--- src/rtl/fsm_lib_pkg.sv ---
// ============================================================================
// fsm_lib_pkg : shared state encoding and helpers for the FSM library
// Revision    : 1.0
// ============================================================================
`default_nettype none

package fsm_lib_pkg;

   typedef enum logic [0:0] {
      UNCFG = 1'b0,
      RUN   = 1'b1
   } seq_state_t;

   // True when a requested pattern length is usable: 1..max inclusive.
   function automatic logic min_len_ok(input int unsigned len, input int unsigned max);
      return (len != 0) && (len <= max);
   endfunction

endpackage

`default_nettype wire

--- src/rtl/sat_counter.sv ---
// ============================================================================
// sat_counter : event counter that holds at all-ones; clear beats increment
// Revision    : 1.0
// ============================================================================
`default_nettype none

module sat_counter #(
   parameter int W = 16
) (
   input  logic         clk,
   input  logic         rst,
   input  logic         inc,
   input  logic         clr,
   output logic [W-1:0] cnt
);

   always_ff @(posedge clk) begin
      if (rst) begin
         cnt <= '0;
      end else if (clr) begin
         cnt <= '0;
      end else if (inc && (cnt != '1)) begin
         cnt <= cnt + W'(1);
      end
   end

endmodule

`default_nettype wire

--- src/rtl/seq_detect_param.sv ---
// ============================================================================
// seq_detect_param : programmable serial pattern detector (1..MAX_LEN bits)
// Revision         : 1.0
// ============================================================================
`default_nettype none

module seq_detect_param
   import fsm_lib_pkg::*;
#(
   parameter int MAX_LEN = 8,
   parameter int LEN_W   = $clog2(MAX_LEN + 1),
   parameter int CNT_W   = 16
) (
   input  logic               clk,
   input  logic               rst,
   input  logic               cfg_load,
   input  logic [MAX_LEN-1:0] cfg_pattern,
   input  logic [LEN_W-1:0]   cfg_len,
   input  logic               cfg_overlap,
   output logic               cfg_err,
   input  logic               in_valid,
   input  logic               in,
   output logic               match,
   input  logic               cnt_clr,
   output logic [CNT_W-1:0]   match_cnt,
   output logic               armed
);

   localparam logic [LEN_W-1:0] c_fill_max = LEN_W'(MAX_LEN);
   localparam logic [MAX_LEN:0] c_one      = (MAX_LEN + 1)'(1);

   seq_state_t         r_state;
   logic [MAX_LEN-1:0] r_hist;
   logic [LEN_W-1:0]   r_fill;
   logic [MAX_LEN-1:0] r_pattern;
   logic [LEN_W-1:0]   r_len;
   logic               r_overlap;

   logic               w_cfg_ok;
   logic               w_consume;
   logic [MAX_LEN-1:0] w_hist_n;
   logic [LEN_W-1:0]   w_fill_n;
   logic [MAX_LEN:0]   w_mask_full;
   logic [MAX_LEN-1:0] w_mask;

   assign w_cfg_ok  = min_len_ok(32'(cfg_len), MAX_LEN);
   // A load in the same cycle as a valid bit wins; that bit is dropped.
   assign w_consume = (r_state == RUN) && in_valid && !cfg_load;

   assign w_hist_n    = {r_hist[MAX_LEN-2:0], in};
   assign w_fill_n    = (r_fill == c_fill_max) ? r_fill : r_fill + LEN_W'(1);
   assign w_mask_full = (c_one << r_len) - c_one;
   assign w_mask      = w_mask_full[MAX_LEN-1:0];

   assign match = w_consume && (w_fill_n >= r_len) &&
                  (((w_hist_n ^ r_pattern) & w_mask) == '0);

   assign armed = (r_state == RUN);

   always_ff @(posedge clk) begin
      if (rst) begin
         r_state   <= UNCFG;
         r_hist    <= '0;
         r_fill    <= '0;
         r_pattern <= '0;
         r_len     <= '0;
         r_overlap <= 1'b0;
         cfg_err   <= 1'b0;
      end else begin
         cfg_err <= cfg_load && !w_cfg_ok;
         if (cfg_load && w_cfg_ok) begin
            r_state   <= RUN;
            r_pattern <= cfg_pattern;
            r_len     <= cfg_len;
            r_overlap <= cfg_overlap;
            r_hist    <= '0;
            r_fill    <= '0;
         end else if (w_consume) begin
            r_hist <= w_hist_n;
            // Emptying the fill count keeps matched bits out of later windows.
            r_fill <= (match && !r_overlap) ? '0 : w_fill_n;
         end
      end
   end

   sat_counter #(
      .W   (CNT_W)
   ) u_match_cnt (
      .clk (clk),
      .rst (rst),
      .inc (match),
      .clr (cnt_clr),
      .cnt (match_cnt)
   );

endmodule

`default_nettype wire

--- config.mk ---
export PLATFORM = asap7
export DESIGN_NAME = seq_detect_param
export DESIGN_NICKNAME = d
export VERILOG_FILES = /design/src/rtl/fsm_lib_pkg.sv /design/src/rtl/sat_counter.sv /design/src/rtl/seq_detect_param.sv
export SDC_FILE = /design/constraint.sdc
export NUM_CORES = 1
export LEC_CHECK = 0
export BUFFER_PORTS_ARGS = -buffer_cell BUFx2_ASAP7_75t_R
export CAP_MARGIN = 20
export CORE_MARGIN = 1
export CORE_UTILIZATION = 42
export CORNER = WC
export DETAILED_ROUTE_END_ITERATION = 10
export GPL_ROUTABILITY_DRIVEN = 0
export GPL_TIMING_DRIVEN = 0
export PLACE_DENSITY = 0.61
export SYNTH_ARGS = -nofsm -noshare
export SYNTH_HDL_FRONTEND = slang
export SYNTH_HIERARCHICAL = 1
export SYNTH_MINIMUM_KEEP_SIZE = 0
export SYNTH_SLANG_ARGS = --single-unit
--- constraint.sdc ---
# times in ps, capacitances in fF
create_clock -name clk -period 721 [get_ports clk]
set_clock_uncertainty 10 [all_clocks]
set_input_delay 36.05 -clock clk [delete_from_list [all_inputs] [get_ports clk]]
set_output_delay 36.05 -clock clk [all_outputs]
set_load 2 [all_outputs]
==> results by group, run 1 <==
Detailed routing
  – Number of antenna-violating nets in the routed design: 0
  – DR iter-0 viols: 39
  – Drt total wl: 599 um
  – Drt pass-1 iters: 2
  – Highest routed metal layer: M5
  – Routed M4 length: 37 um
  – Vias per cell: 5.95
  – Drt wl/cell: 1.52 um
  – DRC: 0
  – M2 wire length: 275 um
  – Length of routed M3 wiring: 271 um
  – DR vias: 2343

Timing
  – RSZ-0062 raised after global routing: no
  – Max Slew Vio Count: 0
  – Worst hold margin: 9.06 ps
  – Fin. Hold Viols: 0
  – Slew margin rel.: 0.711
  – Worst Max-Slew Pin Slew: 92.4 ps
  – Total Negative Setup Slacks: 0 ps
  – Fin crit period: 619 ps
  – Max Freq: 1.61 GHz
  – Final worst slack: 102 ps
  – Finish-stage setup viols: 0
  – Tcrit/Tclk final: 0.859

Setup path
  – Crit path launch type: flip-flop
  – Critical path endpoint category: flip-flop
  – WS Path Type: flip-flop to flip-flop
  – Worst endpoint required time: 775 ps
  – Worst Path Arrival: 674 ps
  – Worst-path fanout max: 9

GRT
  – Largest net degree at the start of global routing: 14
  – Vias in the first global route: 2198
  – Grt ovf: 0
  – GRT Total Usage: 0.0616
  – Global-route wire length before repair: 988 um

Synthesis
  – Syn Std Cell Area: 35.0 um^2
  – Post-synthesis sequential area ratio: 0.350
  – Post-synthesis cell count: 275
  – Post-Syn Nets: 294
  – Distinct cell type count after synthesis: 36
  – Warnings from Yosys: 33
  – Synthesized area per cell: 0.127 um^2
  – Ys async rst share: 0
  – FF+latch count, synth: 42
  – Synth Flop Type: DFFHQNx1

CTS
  – H-tree level count: 2
  – Worst-Skew Late Latency: 83 ps
  – CTS Buffer Depth: 2
  – Setup Buffers After CTS: 0
  – CTS Buf Count: 5
  – CTS clk-pin slew, worst paths: 62 ps
  – Clk sink count: 42
  – CTS tree: built
  – Root Driver: BUFx2

Power
  – P_sw: 0.0275 mW
  – Power per cell area: 2850 nW/um^2
  – Internal power: 0.0897 mW
  – Clock power frac: 0.351
  – Fraction of power consumed by sequential logic: 0.491
  – LEAKAGE: 566 nW
  – Comb power frac: 0.159
  – Net Sw Frac: 0.233
  – Peak VDD IR: 1.02 mV

Cells and area
  – Multi-input gate area: 18.1 um^2
  – Post-layout util: 0.511
  – Commonest non-fill, non-tap cell in the layout: BUFx2
  – Nets@finish: 346
  – Synthesis-to-finish area growth: 18.1%
  – Most frequent cells in the layout: BUFx2, DFFHQNx1, INVx1
  – Ratio of cells with drive above 1 in the final layout: 0.473
  – N_diodes: 0
  – FF+latch area: 12.2 um^2
  – Filler Cell Count: 455

Place
  – Post-DP HPWL: 453 um
  – PortBufs: 37
  – Pre-CTS setup slack: 113 ps

Die
  – Core Area: 80.8 um^2
  – Die Span Y: 11.1 um
  – I/O pins: 38
  – Num rows: 33
  – Die width: 11.1 um
  – Initial Utilization: 0.433
  – Die area: 124 um^2

Hold path
  – Hold/Removal Path Class: input pin to flip-flop

Outcome
  – Outcome: completed

Job
  – Max Cap Viol: 0
-- metrics by stage --
stage / power [mW] / cells / area [um^2]
after floorplan: 0.0748 / 275 / 35.0
after global placement: 0.0782 / 378 / 39.6
after detailed placement: 0.0783 / 378 / 39.6
after CTS: 0.119 / 393 / 41.3
after global routing: 0.121 / 394 / 41.3
final: 0.118 / 394 / 41.3
-- sequential cells by signal, summed over array words and instances, names as in the netlist --
| signal | flops |
|---|---|
| cfg_err | 1 |
| r_hist | 7 |
| r_len | 4 |
| r_fill | 4 |
| r_overlap | 1 |
| r_pattern | 8 |
| armed | 1 |
| u_match_cnt/cnt | 16 |
-- Yosys cell counts (2+ instances only) --
cell type | n | area [um^2]
AO32x1 | 2 | 0.233
OR4x1 | 5 | 0.510
OA21x2 | 3 | 0.306
AND2x4 | 2 | 0.292
OA211x2 | 26 | 3.03
NAND2x1 | 26 | 2.27
XNOR2x2 | 9 | 1.44
OR5x1 | 2 | 0.233
OR4x2 | 2 | 0.233
XOR2x2 | 3 | 0.481
BUFx6f | 6 | 0.875
AND3x1 | 10 | 0.875
INVx1 | 36 | 1.57
OR3x1 | 10 | 0.875
AO211x2 | 2 | 0.467
OAI21x1 | 9 | 1.05
AND4x2 | 2 | 0.233
AND2x2 | 9 | 0.787
OR2x2 | 4 | 0.350
AOI21x1 | 5 | 0.583
XNOR2x1 | 5 | 0.875
NOR2x1 | 9 | 0.787
AND3x2 | 2 | 0.204
BUFx2 | 24 | 1.75
BUFx3 | 3 | 0.262
AO21x1 | 6 | 0.525
AO221x1 | 3 | 0.437
DFFHQNx1 | 42 | 12.2
-- worst paths after layout --
path,slack [ps],start,endpoint,cells after the start
max reg2reg,102,armed$_SDFFE_PP0P_,u_match_cnt/cnt[13]$_SDFFE_PP0P_,10
min reg2reg,73,armed$_SDFFE_PP0P_,armed$_SDFFE_PP0P_,1
max,102,armed$_SDFFE_PP0P_,u_match_cnt/cnt[13]$_SDFFE_PP0P_,10
min,9,rst,u_match_cnt/cnt[15]$_SDFFE_PP0P_,4
-- logic make-up after synthesis --
family                 count (synthesis)  synth area share
buffers and inverters                 71             0.132
flip-flops                            42             0.350
AO/OA/AOI/OAI                         57             0.193
AND/OR/NAND/NOR                       88             0.244
XOR/XNOR                              17            0.0800
-- power groups by stage --
stage	Sequential, mW	Combinational [mW]	Clock [mW]
after detailed placement	0.0601	0.0181	0
after floorplan	0.0600	0.0149	0
after CTS	0.0578	0.0187	0.0421
final	0.0578	0.0187	0.0413
after global placement	0.0601	0.0181	0
after global routing	0.0580	0.0196	0.0435
-- critical path, cell delays in order (launching register included) --
cell and delay, ps:
DFFHQNx1 105, OR3x1 56, BUFx6f 35, OR4x1 59, AO211x2 44, AOI21x1 45, INVx1 34, OR5x1 82
OR4x1 74, XNOR2x1 24, AND2x4 30
-- layer usage --
layer,vias up,GRT usage
M1,995,-
M2,1228,0.149
M3,95,0.117
M4,25,0.0196
M5,0,0.0139
M6,0,0
M7,-,0
-- what timing repair did --
item                                    CTS  global route
endpoints found under the hold margin     7             1
endpoints found under the setup margin    0             0
hold buffers                              7             1
resized for setup                         0             0
-- layout make-up --
type	count	share of cell area
plain buffers	34	0.0727
clock buffers	8	0.0272
inverters	37	0.0395
multi-input cells	162	0.438
flip-flops and latches	42	0.296
well taps	66	0.0466
repair buffers	45	0.0794
Note: power is estimated with default switching activity, not from simulation.
==> inputs of run 2 (changes only) <==
--- a/config.mk
+++ b/config.mk
@@ -16,6 +16,5 @@
 export PLACE_DENSITY = 0.61
 export SYNTH_ARGS = -nofsm -noshare
 export SYNTH_HDL_FRONTEND = slang
-export SYNTH_HIERARCHICAL = 1
-export SYNTH_MINIMUM_KEEP_SIZE = 0
 export SYNTH_SLANG_ARGS = --single-unit
+export TNS_END_PERCENT = 100
==> run 2 against run 1 <==
Utilization is 0.11 points higher. Count of clock-buffer cells in the layout is 1 lower. Total power is 10% lower. Non-clock buffer count is 5 higher. Worst setup slack worse by 35 ps. Wire length stayed put. Synthesized area is 3.3% lower. Flip-flop and latch count stayed put. Largest cell class unchanged.
==> results by group, run 2 <==
Power
  – Comb power frac: 0.162 (was 0.159)
  – Clock power frac: 0.286 (was 0.351)
  – Fraction of power consumed by sequential logic: 0.552 (was 0.491)
  – Peak VDD IR: 0.683 mV (was 1.02 mV)
  – Power per cell area: 2680 nW/um^2 (was 2850 nW/um^2)
  – Internal power: 0.0781 mW (was 0.0897 mW)
  – P_sw: 0.0271 mW (was 0.0275 mW)
  – LEAKAGE: 546 nW (was 566 nW)
  – Net Sw Frac: 0.256 (was 0.233)

Synthesis
  – Synthesized area per cell: 0.122 um^2 (was 0.127 um^2)
  – Synth Flop Type: DFFHQNx1 (unchanged)
  – Post-Syn Nets: 296 (was 294)
  – Most common cell in the synthesized netlist: DFFHQNx1 (unchanged)
  – Ys async rst share: 0 (unchanged)
  – Area leader, netlist: DFFHQNx1 (unchanged)
  – Post-synthesis cell count: 277 (was 275)
  – Top cells by area, synth: DFFHQNx1, OA211x2, BUFx2 (was DFFHQNx1, OA211x2, NAND2x1)
  – FF+latch count, synth: 42 (unchanged)
  – Syn Std Cell Area: 33.9 um^2 (was 35.0 um^2)
  – Post-synth top area share: 0.362 (was 0.350)
  – Distinct cell type count after synthesis: 28 (was 36)
  – Warnings from Yosys: 1 (was 33)
  – Commonest cells in the synthesized netlist: DFFHQNx1, INVx1, BUFx2, OA211x2, NAND2x1 (was DFFHQNx1, INVx1, NAND2x1, OA211x2, BUFx2)
  – Post-synthesis sequential area ratio: 0.362 (was 0.350)

Die
  – Core Area: 77.0 um^2 (was 80.8 um^2)
  – Die Span Y: 11.0 um (was 11.1 um)
  – I/O pins: 38 (unchanged)
  – Initial Utilization: 0.440 (was 0.433)
  – Die width: 11.0 um (was 11.1 um)
  – Die area: 121 um^2 (was 124 um^2)
  – Num rows: 32 (was 33)

Detailed routing
  – M2 wire length: 264 um (was 275 um)
  – Number of antenna-violating nets in the routed design: 0 (unchanged)
  – DR iter-0 viols: 92 (was 39)
  – DR vias: 2389 (was 2343)
  – DRC: 0 (unchanged)
  – Length of routed M3 wiring: 270 um (was 271 um)
  – Routed M4 length: 39 um (was 37 um)
  – Drt total wl: 599 um (unchanged)
  – Drt pass-1 iters: 3 (was 2)
  – Drt wl/cell: 1.54 um (was 1.52 um)
  – Vias per cell: 6.13 (was 5.95)

Place
  – PortBufs: 37 (unchanged)
  – Post-DP HPWL: 449 um (was 453 um)
  – Pre-CTS setup slack: 77.5 ps (was 113 ps)

Setup path
  – Critical path endpoint category: flip-flop (unchanged)
  – Worst-path fanout max: 10 (was 9)
  – Worst endpoint required time: 778 ps (was 775 ps)
  – Crit path launch type: flip-flop (unchanged)
  – WS Path Type: flip-flop to flip-flop (unchanged)
  – Worst Path Arrival: 711 ps (was 674 ps)

Cells and area
  – Top reg by flops: u_match_cnt.cnt (was u_match_cnt/cnt)
  – Most frequent cells in the layout: BUFx2, DFFHQNx1, INVx1 (unchanged)
  – Largest register FFs: 16 (unchanged)
  – Nets@finish: 344 (was 346)
  – Top flop regs: u_match_cnt.cnt: 16 flops, r_pattern: 8 flops, r_hist: 7 flops (was u_match_cnt/cnt: 16 flops, r_pattern: 8 flops, r_hist: 7 flops)
  – N_diodes: 0 (unchanged)
  – Synthesis-to-finish area growth: 16.5% (was 18.1%)
  – Commonest non-fill, non-tap cell in the layout: BUFx2 (unchanged)
  – Ratio of cells with drive above 1 in the final layout: 0.494 (was 0.473)

Timing
  – Worst hold margin: 4.67 ps (was 9.06 ps)
  – Worst Max-Slew Pin Slew: 102 ps (was 92.4 ps)
  – Finish-stage setup viols: 0 (unchanged)
  – Slew margin rel.: 0.682 (was 0.711)
  – RSZ-0062 raised after global routing: no (unchanged)
  – Max Freq: 1.53 GHz (was 1.61 GHz)
  – Fin. Hold Viols: 0 (unchanged)
  – Max Slew Vio Count: 0 (unchanged)
  – Total Negative Setup Slacks: 0 ps (unchanged)
  – Final worst slack: 67.1 ps (was 102 ps)
  – Tcrit/Tclk final: 0.907 (was 0.859)
  – Fin crit period: 654 ps (was 619 ps)

GRT
  – Global-route wire length before repair: 998 um (was 988 um)
  – Largest net degree at the start of global routing: 14 (unchanged)
  – GRT Total Usage: 0.0635 (was 0.0616)
  – Vias in the first global route: 2194 (was 2198)
  – Grt ovf: 0 (unchanged)

CTS
  – Post-CTS sizing: 0 (unchanged)
  – Clk sink count: 42 (unchanged)
  – Worst-Skew Late Latency: 84 ps (was 83 ps)
  – CTS clk-pin slew, worst paths: 61 ps (was 62 ps)
  – CTS Buf Count: 5 (unchanged)
  – Root Driver: BUFx2 (unchanged)
  – H-tree level count: 2 (unchanged)
  – CTS tree: built (unchanged)
  – CTS Buffer Depth: 2 (unchanged)

Outcome
  – Outcome: completed (unchanged)

Job
  – Max Cap Viol: 0 (unchanged)

Hold path
  – Hold/Removal Path Class: input pin to flip-flop (unchanged)
-- run 2: cell types whose count changed after synthesis, moves of 5 or more --
cell	previous run	this run
XNOR2x1	5	0
OA211x2	26	32
BUFx6f	6	1
AO21x1	6	12
NOR2x1	9	2
BUFx3	3	8
AND4x1	1	7
BUFx2	24	34
-- run 2: power groups by stage --
stage / sequential [mW] / clock (mW) / combinational (mW)
2_1_floorplan: 0.0603 / 0 / 0.0136
3_3_place_gp: 0.0607 / 0 / 0.0169
3_5_place_dp: 0.0607 / 0 / 0.0168
4_1_cts: 0.0584 / 0.0308 / 0.0172
5_1_grt: 0.0585 / 0.0323 / 0.0181
6_report: 0.0583 / 0.0303 / 0.0171
-- run 2: per-layer routing --
layer | share of wire | up-vias | GRT usage
M5 | 0.042 | 0 | 0.0223
M4 | 0.065 | 32 | 0.0211
M7 | 0 | - | 0
M2 | 0.44 | 1246 | 0.151
M1 | - | 1007 | -
M6 | 0 | 0 | 0
M3 | 0.45 | 104 | 0.117
-- run 2: cells by family (layout without fill, tap and decap cells) --
family          after synthesis  in the layout  share of synthesized area
xor+xnor                     12             12                     0.0568
compound gates               67             67                      0.227
fa+ha+maj                     1              1                    0.00388
simple gates                 77             77                      0.207
flops                        42             42                      0.362
buf+inv                      78            127                      0.143
-- run 2: worst max-delay path, stage by stage (launching register included) --
cell and delay [ps]:
DFFHQNx1 109, OR5x1 106, OR5x1 110, OR3x1 66, OR3x1 62, NAND3x1 40
BUFx2 58, OA211x2 49, BUFx2 26
-- run 2: stage by stage --
| step | utilization | cells | power, mW | area, um^2 |
|---|---|---|---|---|
| after floorplan | - | 277 | 0.0740 | 33.9 |
| after global placement | 0.499 | 378 | 0.0775 | 38.4 |
| after detailed placement | 0.499 | 378 | 0.0775 | 38.4 |
| after CTS | 0.513 | 390 | 0.106 | 39.5 |
| after global routing | 0.513 | 390 | 0.109 | 39.5 |
| final | 0.513 | 390 | 0.106 | 39.5 |
-- run 2: cell type report --
class	count	area, um^2
flip-flops and latches	42	12.2
inverters	35	1.53
repair buffers	41	2.99
plain buffers	43	3.32
clock inverters	1	0.102
fillers	442	37.5
well taps	64	1.87
clock buffers	7	0.642
multi-input cells	157	16.8
-- run 2: repair_timing --
action                                 CTS  global route
setup buffers                            0             0
hold buffers                             4             0
endpoints found under the hold margin    3             0
-- run 2: path summary, 6_finish.rpt --
path,from,end,slack (ps),cells past startpoint
worst max-delay path,u_match_cnt.cnt[3]$_SDFFE_PP0P_,u_match_cnt.cnt[2]$_SDFFE_PP0P_,67,8
worst min-delay path,cfg_len[3],r_len[3]$_SDFFE_PP0P_,5,4
worst max register to register,u_match_cnt.cnt[3]$_SDFFE_PP0P_,u_match_cnt.cnt[2]$_SDFFE_PP0P_,67,8
worst min register to register,armed$_SDFFE_PP0P_,armed$_SDFFE_PP0P_,72,1
==> inputs of run 3 (changes only) <==
--- a/config.mk
+++ b/config.mk
@@ -13,7 +13,7 @@
 export DETAILED_ROUTE_END_ITERATION = 10
 export GPL_ROUTABILITY_DRIVEN = 0
 export GPL_TIMING_DRIVEN = 0
-export PLACE_DENSITY = 0.61
+export PLACE_DENSITY = 0.64
 export SYNTH_ARGS = -nofsm -noshare
 export SYNTH_HDL_FRONTEND = slang
 export SYNTH_SLANG_ARGS = --single-unit
==> constraint.sdc (replaced) <==
# times in ps, capacitances in fF
create_clock -name clk -period 600 [get_ports clk]
set_clock_uncertainty 10 [all_clocks]
set_input_delay 0 -clock clk [delete_from_list [all_inputs] [get_ports clk]]
set_output_delay 0 -clock clk [all_outputs]
set_load 2 [all_outputs]
==> run 3 against run 2 <==
Sequential share of layout area decreased by 2.4 points. Largest cell class unchanged. Largest power group unchanged. Total power increased by 32%. Die area unchanged. Clock power increased by 53%. Highest routed layer unchanged. Global-route usage increased by 0.35 points.
==> results by group, run 3 (same netlist as run 2, synthesis figures left out) <==
Cells and area
  – Multi-input gate area: 16.8 um^2 (unchanged)
  – N_diodes: 0 (unchanged)
  – Nets@finish: 385 (was 344)
  – Top flop regs: u_match_cnt.cnt: 16 flops, r_pattern: 8 flops, r_hist: 7 flops (unchanged)
  – Synthesis-to-finish area growth: 26.3% (was 16.5%)
  – Most frequent cells in the layout: BUFx2, DFFHQNx1, INVx1 (unchanged)
  – FF+latch area: 12.2 um^2 (unchanged)
  – Largest register FFs: 16 (unchanged)
  – Filler Cell Count: 437 (was 442)
  – Commonest non-fill, non-tap cell in the layout: BUFx2 (unchanged)
  – Top reg by flops: u_match_cnt.cnt (unchanged)
  – Ratio of cells with drive above 1 in the final layout: 0.550 (was 0.494)

Setup path
  – WS Path Type: flip-flop to flip-flop (unchanged)
  – Slowest-stage cell, CP: OR5x1 (unchanged)
  – Reg2reg path depth: 9 (was 8)
  – Worst path bufs/invs: 2 (unchanged)
  – Worst Path Arrival: 663 ps (was 711 ps)
  – Crit-path cells: OR5x1, OR5x1, OR3x1, OR3x1, NAND3x1, BUFx6f, OAI21x1, OA211x2, BUFx3 (was OR5x1, OR5x1, OR3x1, OR3x1, NAND3x1, BUFx2, OA211x2, BUFx2)
  – Top delay family on crit path: simple AND/OR/NAND/NOR gates (unchanged)
  – R2r endpoint: u_match_cnt.cnt[5]$_SDFFE_PP0P_ (was u_match_cnt.cnt[2]$_SDFFE_PP0P_)
  – Crit path launch type: flip-flop (unchanged)
  – Biggest cell delay along the critical path: 98 ps (was 110 ps)
  – Worst endpoint required time: 674 ps (was 778 ps)
  – FF-to-FF Start: u_match_cnt.cnt[0]$_SDFFE_PP0P_ (was u_match_cnt.cnt[3]$_SDFFE_PP0P_)
  – Setup slack, reg-to-reg: 10 ps (was 67 ps)
  – Critical path endpoint category: flip-flop (unchanged)
  – Worst-path fanout max: 10 (unchanged)

Timing
  – Worst hold margin: 14.9 ps (was 4.67 ps)
  – Total Negative Setup Slacks: 0 ps (unchanged)
  – Worst Max-Slew Pin Slew: 96.0 ps (was 102 ps)
  – Fin crit period: 590 ps (was 654 ps)
  – Finish-stage setup viols: 0 (unchanged)
  – RSZ-0062 raised after global routing: yes (was no)
  – Tcrit/Tclk final: 0.983 (was 0.907)
  – Max Slew Vio Count: 0 (unchanged)
  – Max Freq: 1.70 GHz (was 1.53 GHz)
  – Slew margin rel.: 0.700 (was 0.682)
  – Fin. Hold Viols: 0 (unchanged)

CTS
  – Clk sink count: 42 (unchanged)
  – CTS tree: built (unchanged)
  – Root Driver: BUFx2 (unchanged)
  – Post-CTS sizing: 0 (unchanged)
  – CTS clk-pin slew, worst paths: 66 ps (was 61 ps)
  – CTS Buf Count: 5 (unchanged)
  – H-tree level count: 2 (unchanged)
  – Worst-Skew Late Latency: 86 ps (was 84 ps)
  – CTS Buffer Depth: 2 (unchanged)

Hold path
  – Hold/Removal Path Class: input pin to flip-flop (unchanged)
  – WHS Endpoint: cfg_err$_SDFF_PP0_ (was r_len[3]$_SDFFE_PP0P_)
  – Hold Path Stages: 5 (was 4)
  – Hold path start: cfg_load (was cfg_len[3])

Detailed routing
  – DRC: 0 (unchanged)
  – Vias per cell: 5.84 (was 6.13)
  – Drt pass-1 iters: 3 (unchanged)
  – M2 wire length: 242 um (was 264 um)
  – Length of routed M3 wiring: 325 um (was 270 um)
  – DR iter-0 viols: 57 (was 92)
  – DR vias: 2517 (was 2389)
  – Routed M4 length: 42 um (was 39 um)
  – Number of antenna-violating nets in the routed design: 0 (unchanged)
  – Drt total wl: 629 um (was 599 um)
  – Drt wl/cell: 1.46 um (was 1.54 um)

Die
  – Initial Utilization: 0.440 (unchanged)
  – Die width: 11.0 um (unchanged)
  – Core Area: 77.0 um^2 (unchanged)
  – Die area: 121 um^2 (unchanged)
  – Die Span Y: 11.0 um (unchanged)
  – I/O pins: 38 (unchanged)
  – Num rows: 32 (unchanged)

Power
  – Power per cell area: 3270 nW/um^2 (was 2680 nW/um^2)
  – LEAKAGE: 599 nW (was 546 nW)
  – Peak VDD IR: 1.15 mV (was 0.683 mV)
  – Power Total: 0.140 mW (was 0.106 mW)

Place
  – PortBufs: 37 (unchanged)
  – Post-DP HPWL: 461 um (was 449 um)

GRT
  – Grt ovf: 0 (unchanged)
  – Vias in the first global route: 2459 (was 2194)
  – Largest net degree at the start of global routing: 15 (was 14)
  – GRT Total Usage: 0.0670 (was 0.0635)
  – Global-route wire length before repair: 1.06 mm (was 998 um)

Job
  – Max Cap Viol: 0 (unchanged)

Outcome
  – Outcome: completed (unchanged)
[run 3: power breakdown]
group          leakage [nW]  switching, mW  internal (mW)  total (mW)
clock network          18.6         0.0230         0.0232      0.0463
logic                   471        0.00898         0.0140      0.0235
registers               109        0.00232         0.0678      0.0702
[run 3: routing by layer]
metal | track usage | part of all wire | vias to the layer above
M1 | - | - | 1089
M5 | 0.0219 | 0.030 | 0
M6 | 0 | 0 | 0
M2 | 0.138 | 0.38 | 1325
M4 | 0.0238 | 0.067 | 18
M7 | 0 | 0 | -
M3 | 0.141 | 0.52 | 85
[run 3: worst reg2reg max path: stages (launching register included)]
cell and delay (ps):
DFFHQNx1 94, OR5x1 98, OR5x1 83, OR3x1 60
OR3x1 62, NAND3x1 40, BUFx6f 43, OAI21x1 17
OA211x2 57, BUFx3 28
[run 3: what timing repair did]
action / CTS / global route
setup buffers: 5 / 2
hold buffers: 38 / 0
endpoints found under the setup margin: 12 / 11
hold endpoints to repair: 18 / 0
pin swaps: 1 / 1
[run 3: how the worst max path moves through the flow]
stage	startpoint	to	slack (ps)	cells past startpoint
5_1_grt	u_match_cnt.cnt[0]$_SDFFE_PP0P_	u_match_cnt.cnt[5]$_SDFFE_PP0P_	-6	9
4_1_cts	u_match_cnt.cnt[2]$_SDFFE_PP0P_	u_match_cnt.cnt[10]$_SDFFE_PP0P_	6	9
2_1_floorplan	u_match_cnt.cnt[3]$_SDFFE_PP0P_	u_match_cnt.cnt[5]$_SDFFE_PP0P_	0.4	9
3_5_place_dp	u_match_cnt.cnt[3]$_SDFFE_PP0P_	u_match_cnt.cnt[5]$_SDFFE_PP0P_	-28	9
3_3_place_gp	u_match_cnt.cnt[3]$_SDFFE_PP0P_	u_match_cnt.cnt[5]$_SDFFE_PP0P_	-27	9
6_report	u_match_cnt.cnt[0]$_SDFFE_PP0P_	u_match_cnt.cnt[5]$_SDFFE_PP0P_	10	9
[run 3: cell type report]
type,instances,share of cell area
inverter,35,0.0358
sequential,42,0.286
clock inverter,1,0.00273
clock buffer,7,0.0215
tap,64,0.0437
multi-input combinational,157,0.392
timing repair buffer,82,0.140
buffer,43,0.0781
[run 3: through the flow]
| step | instances | setup slack [ps] | utilization | area [um^2] |
|---|---|---|---|---|
| detailed placement | 378 | -28.2 | 0.499 | 38.4 |
| CTS | 429 | 6.39 | 0.553 | 42.6 |
| global route | 431 | -6.16 | 0.555 | 42.7 |
| finish | 431 | 10.4 | 0.555 | 42.7 |
| global placement | 378 | -26.6 | 0.499 | 38.4 |
| floorplan | 277 | 0.408 | - | 33.9 |
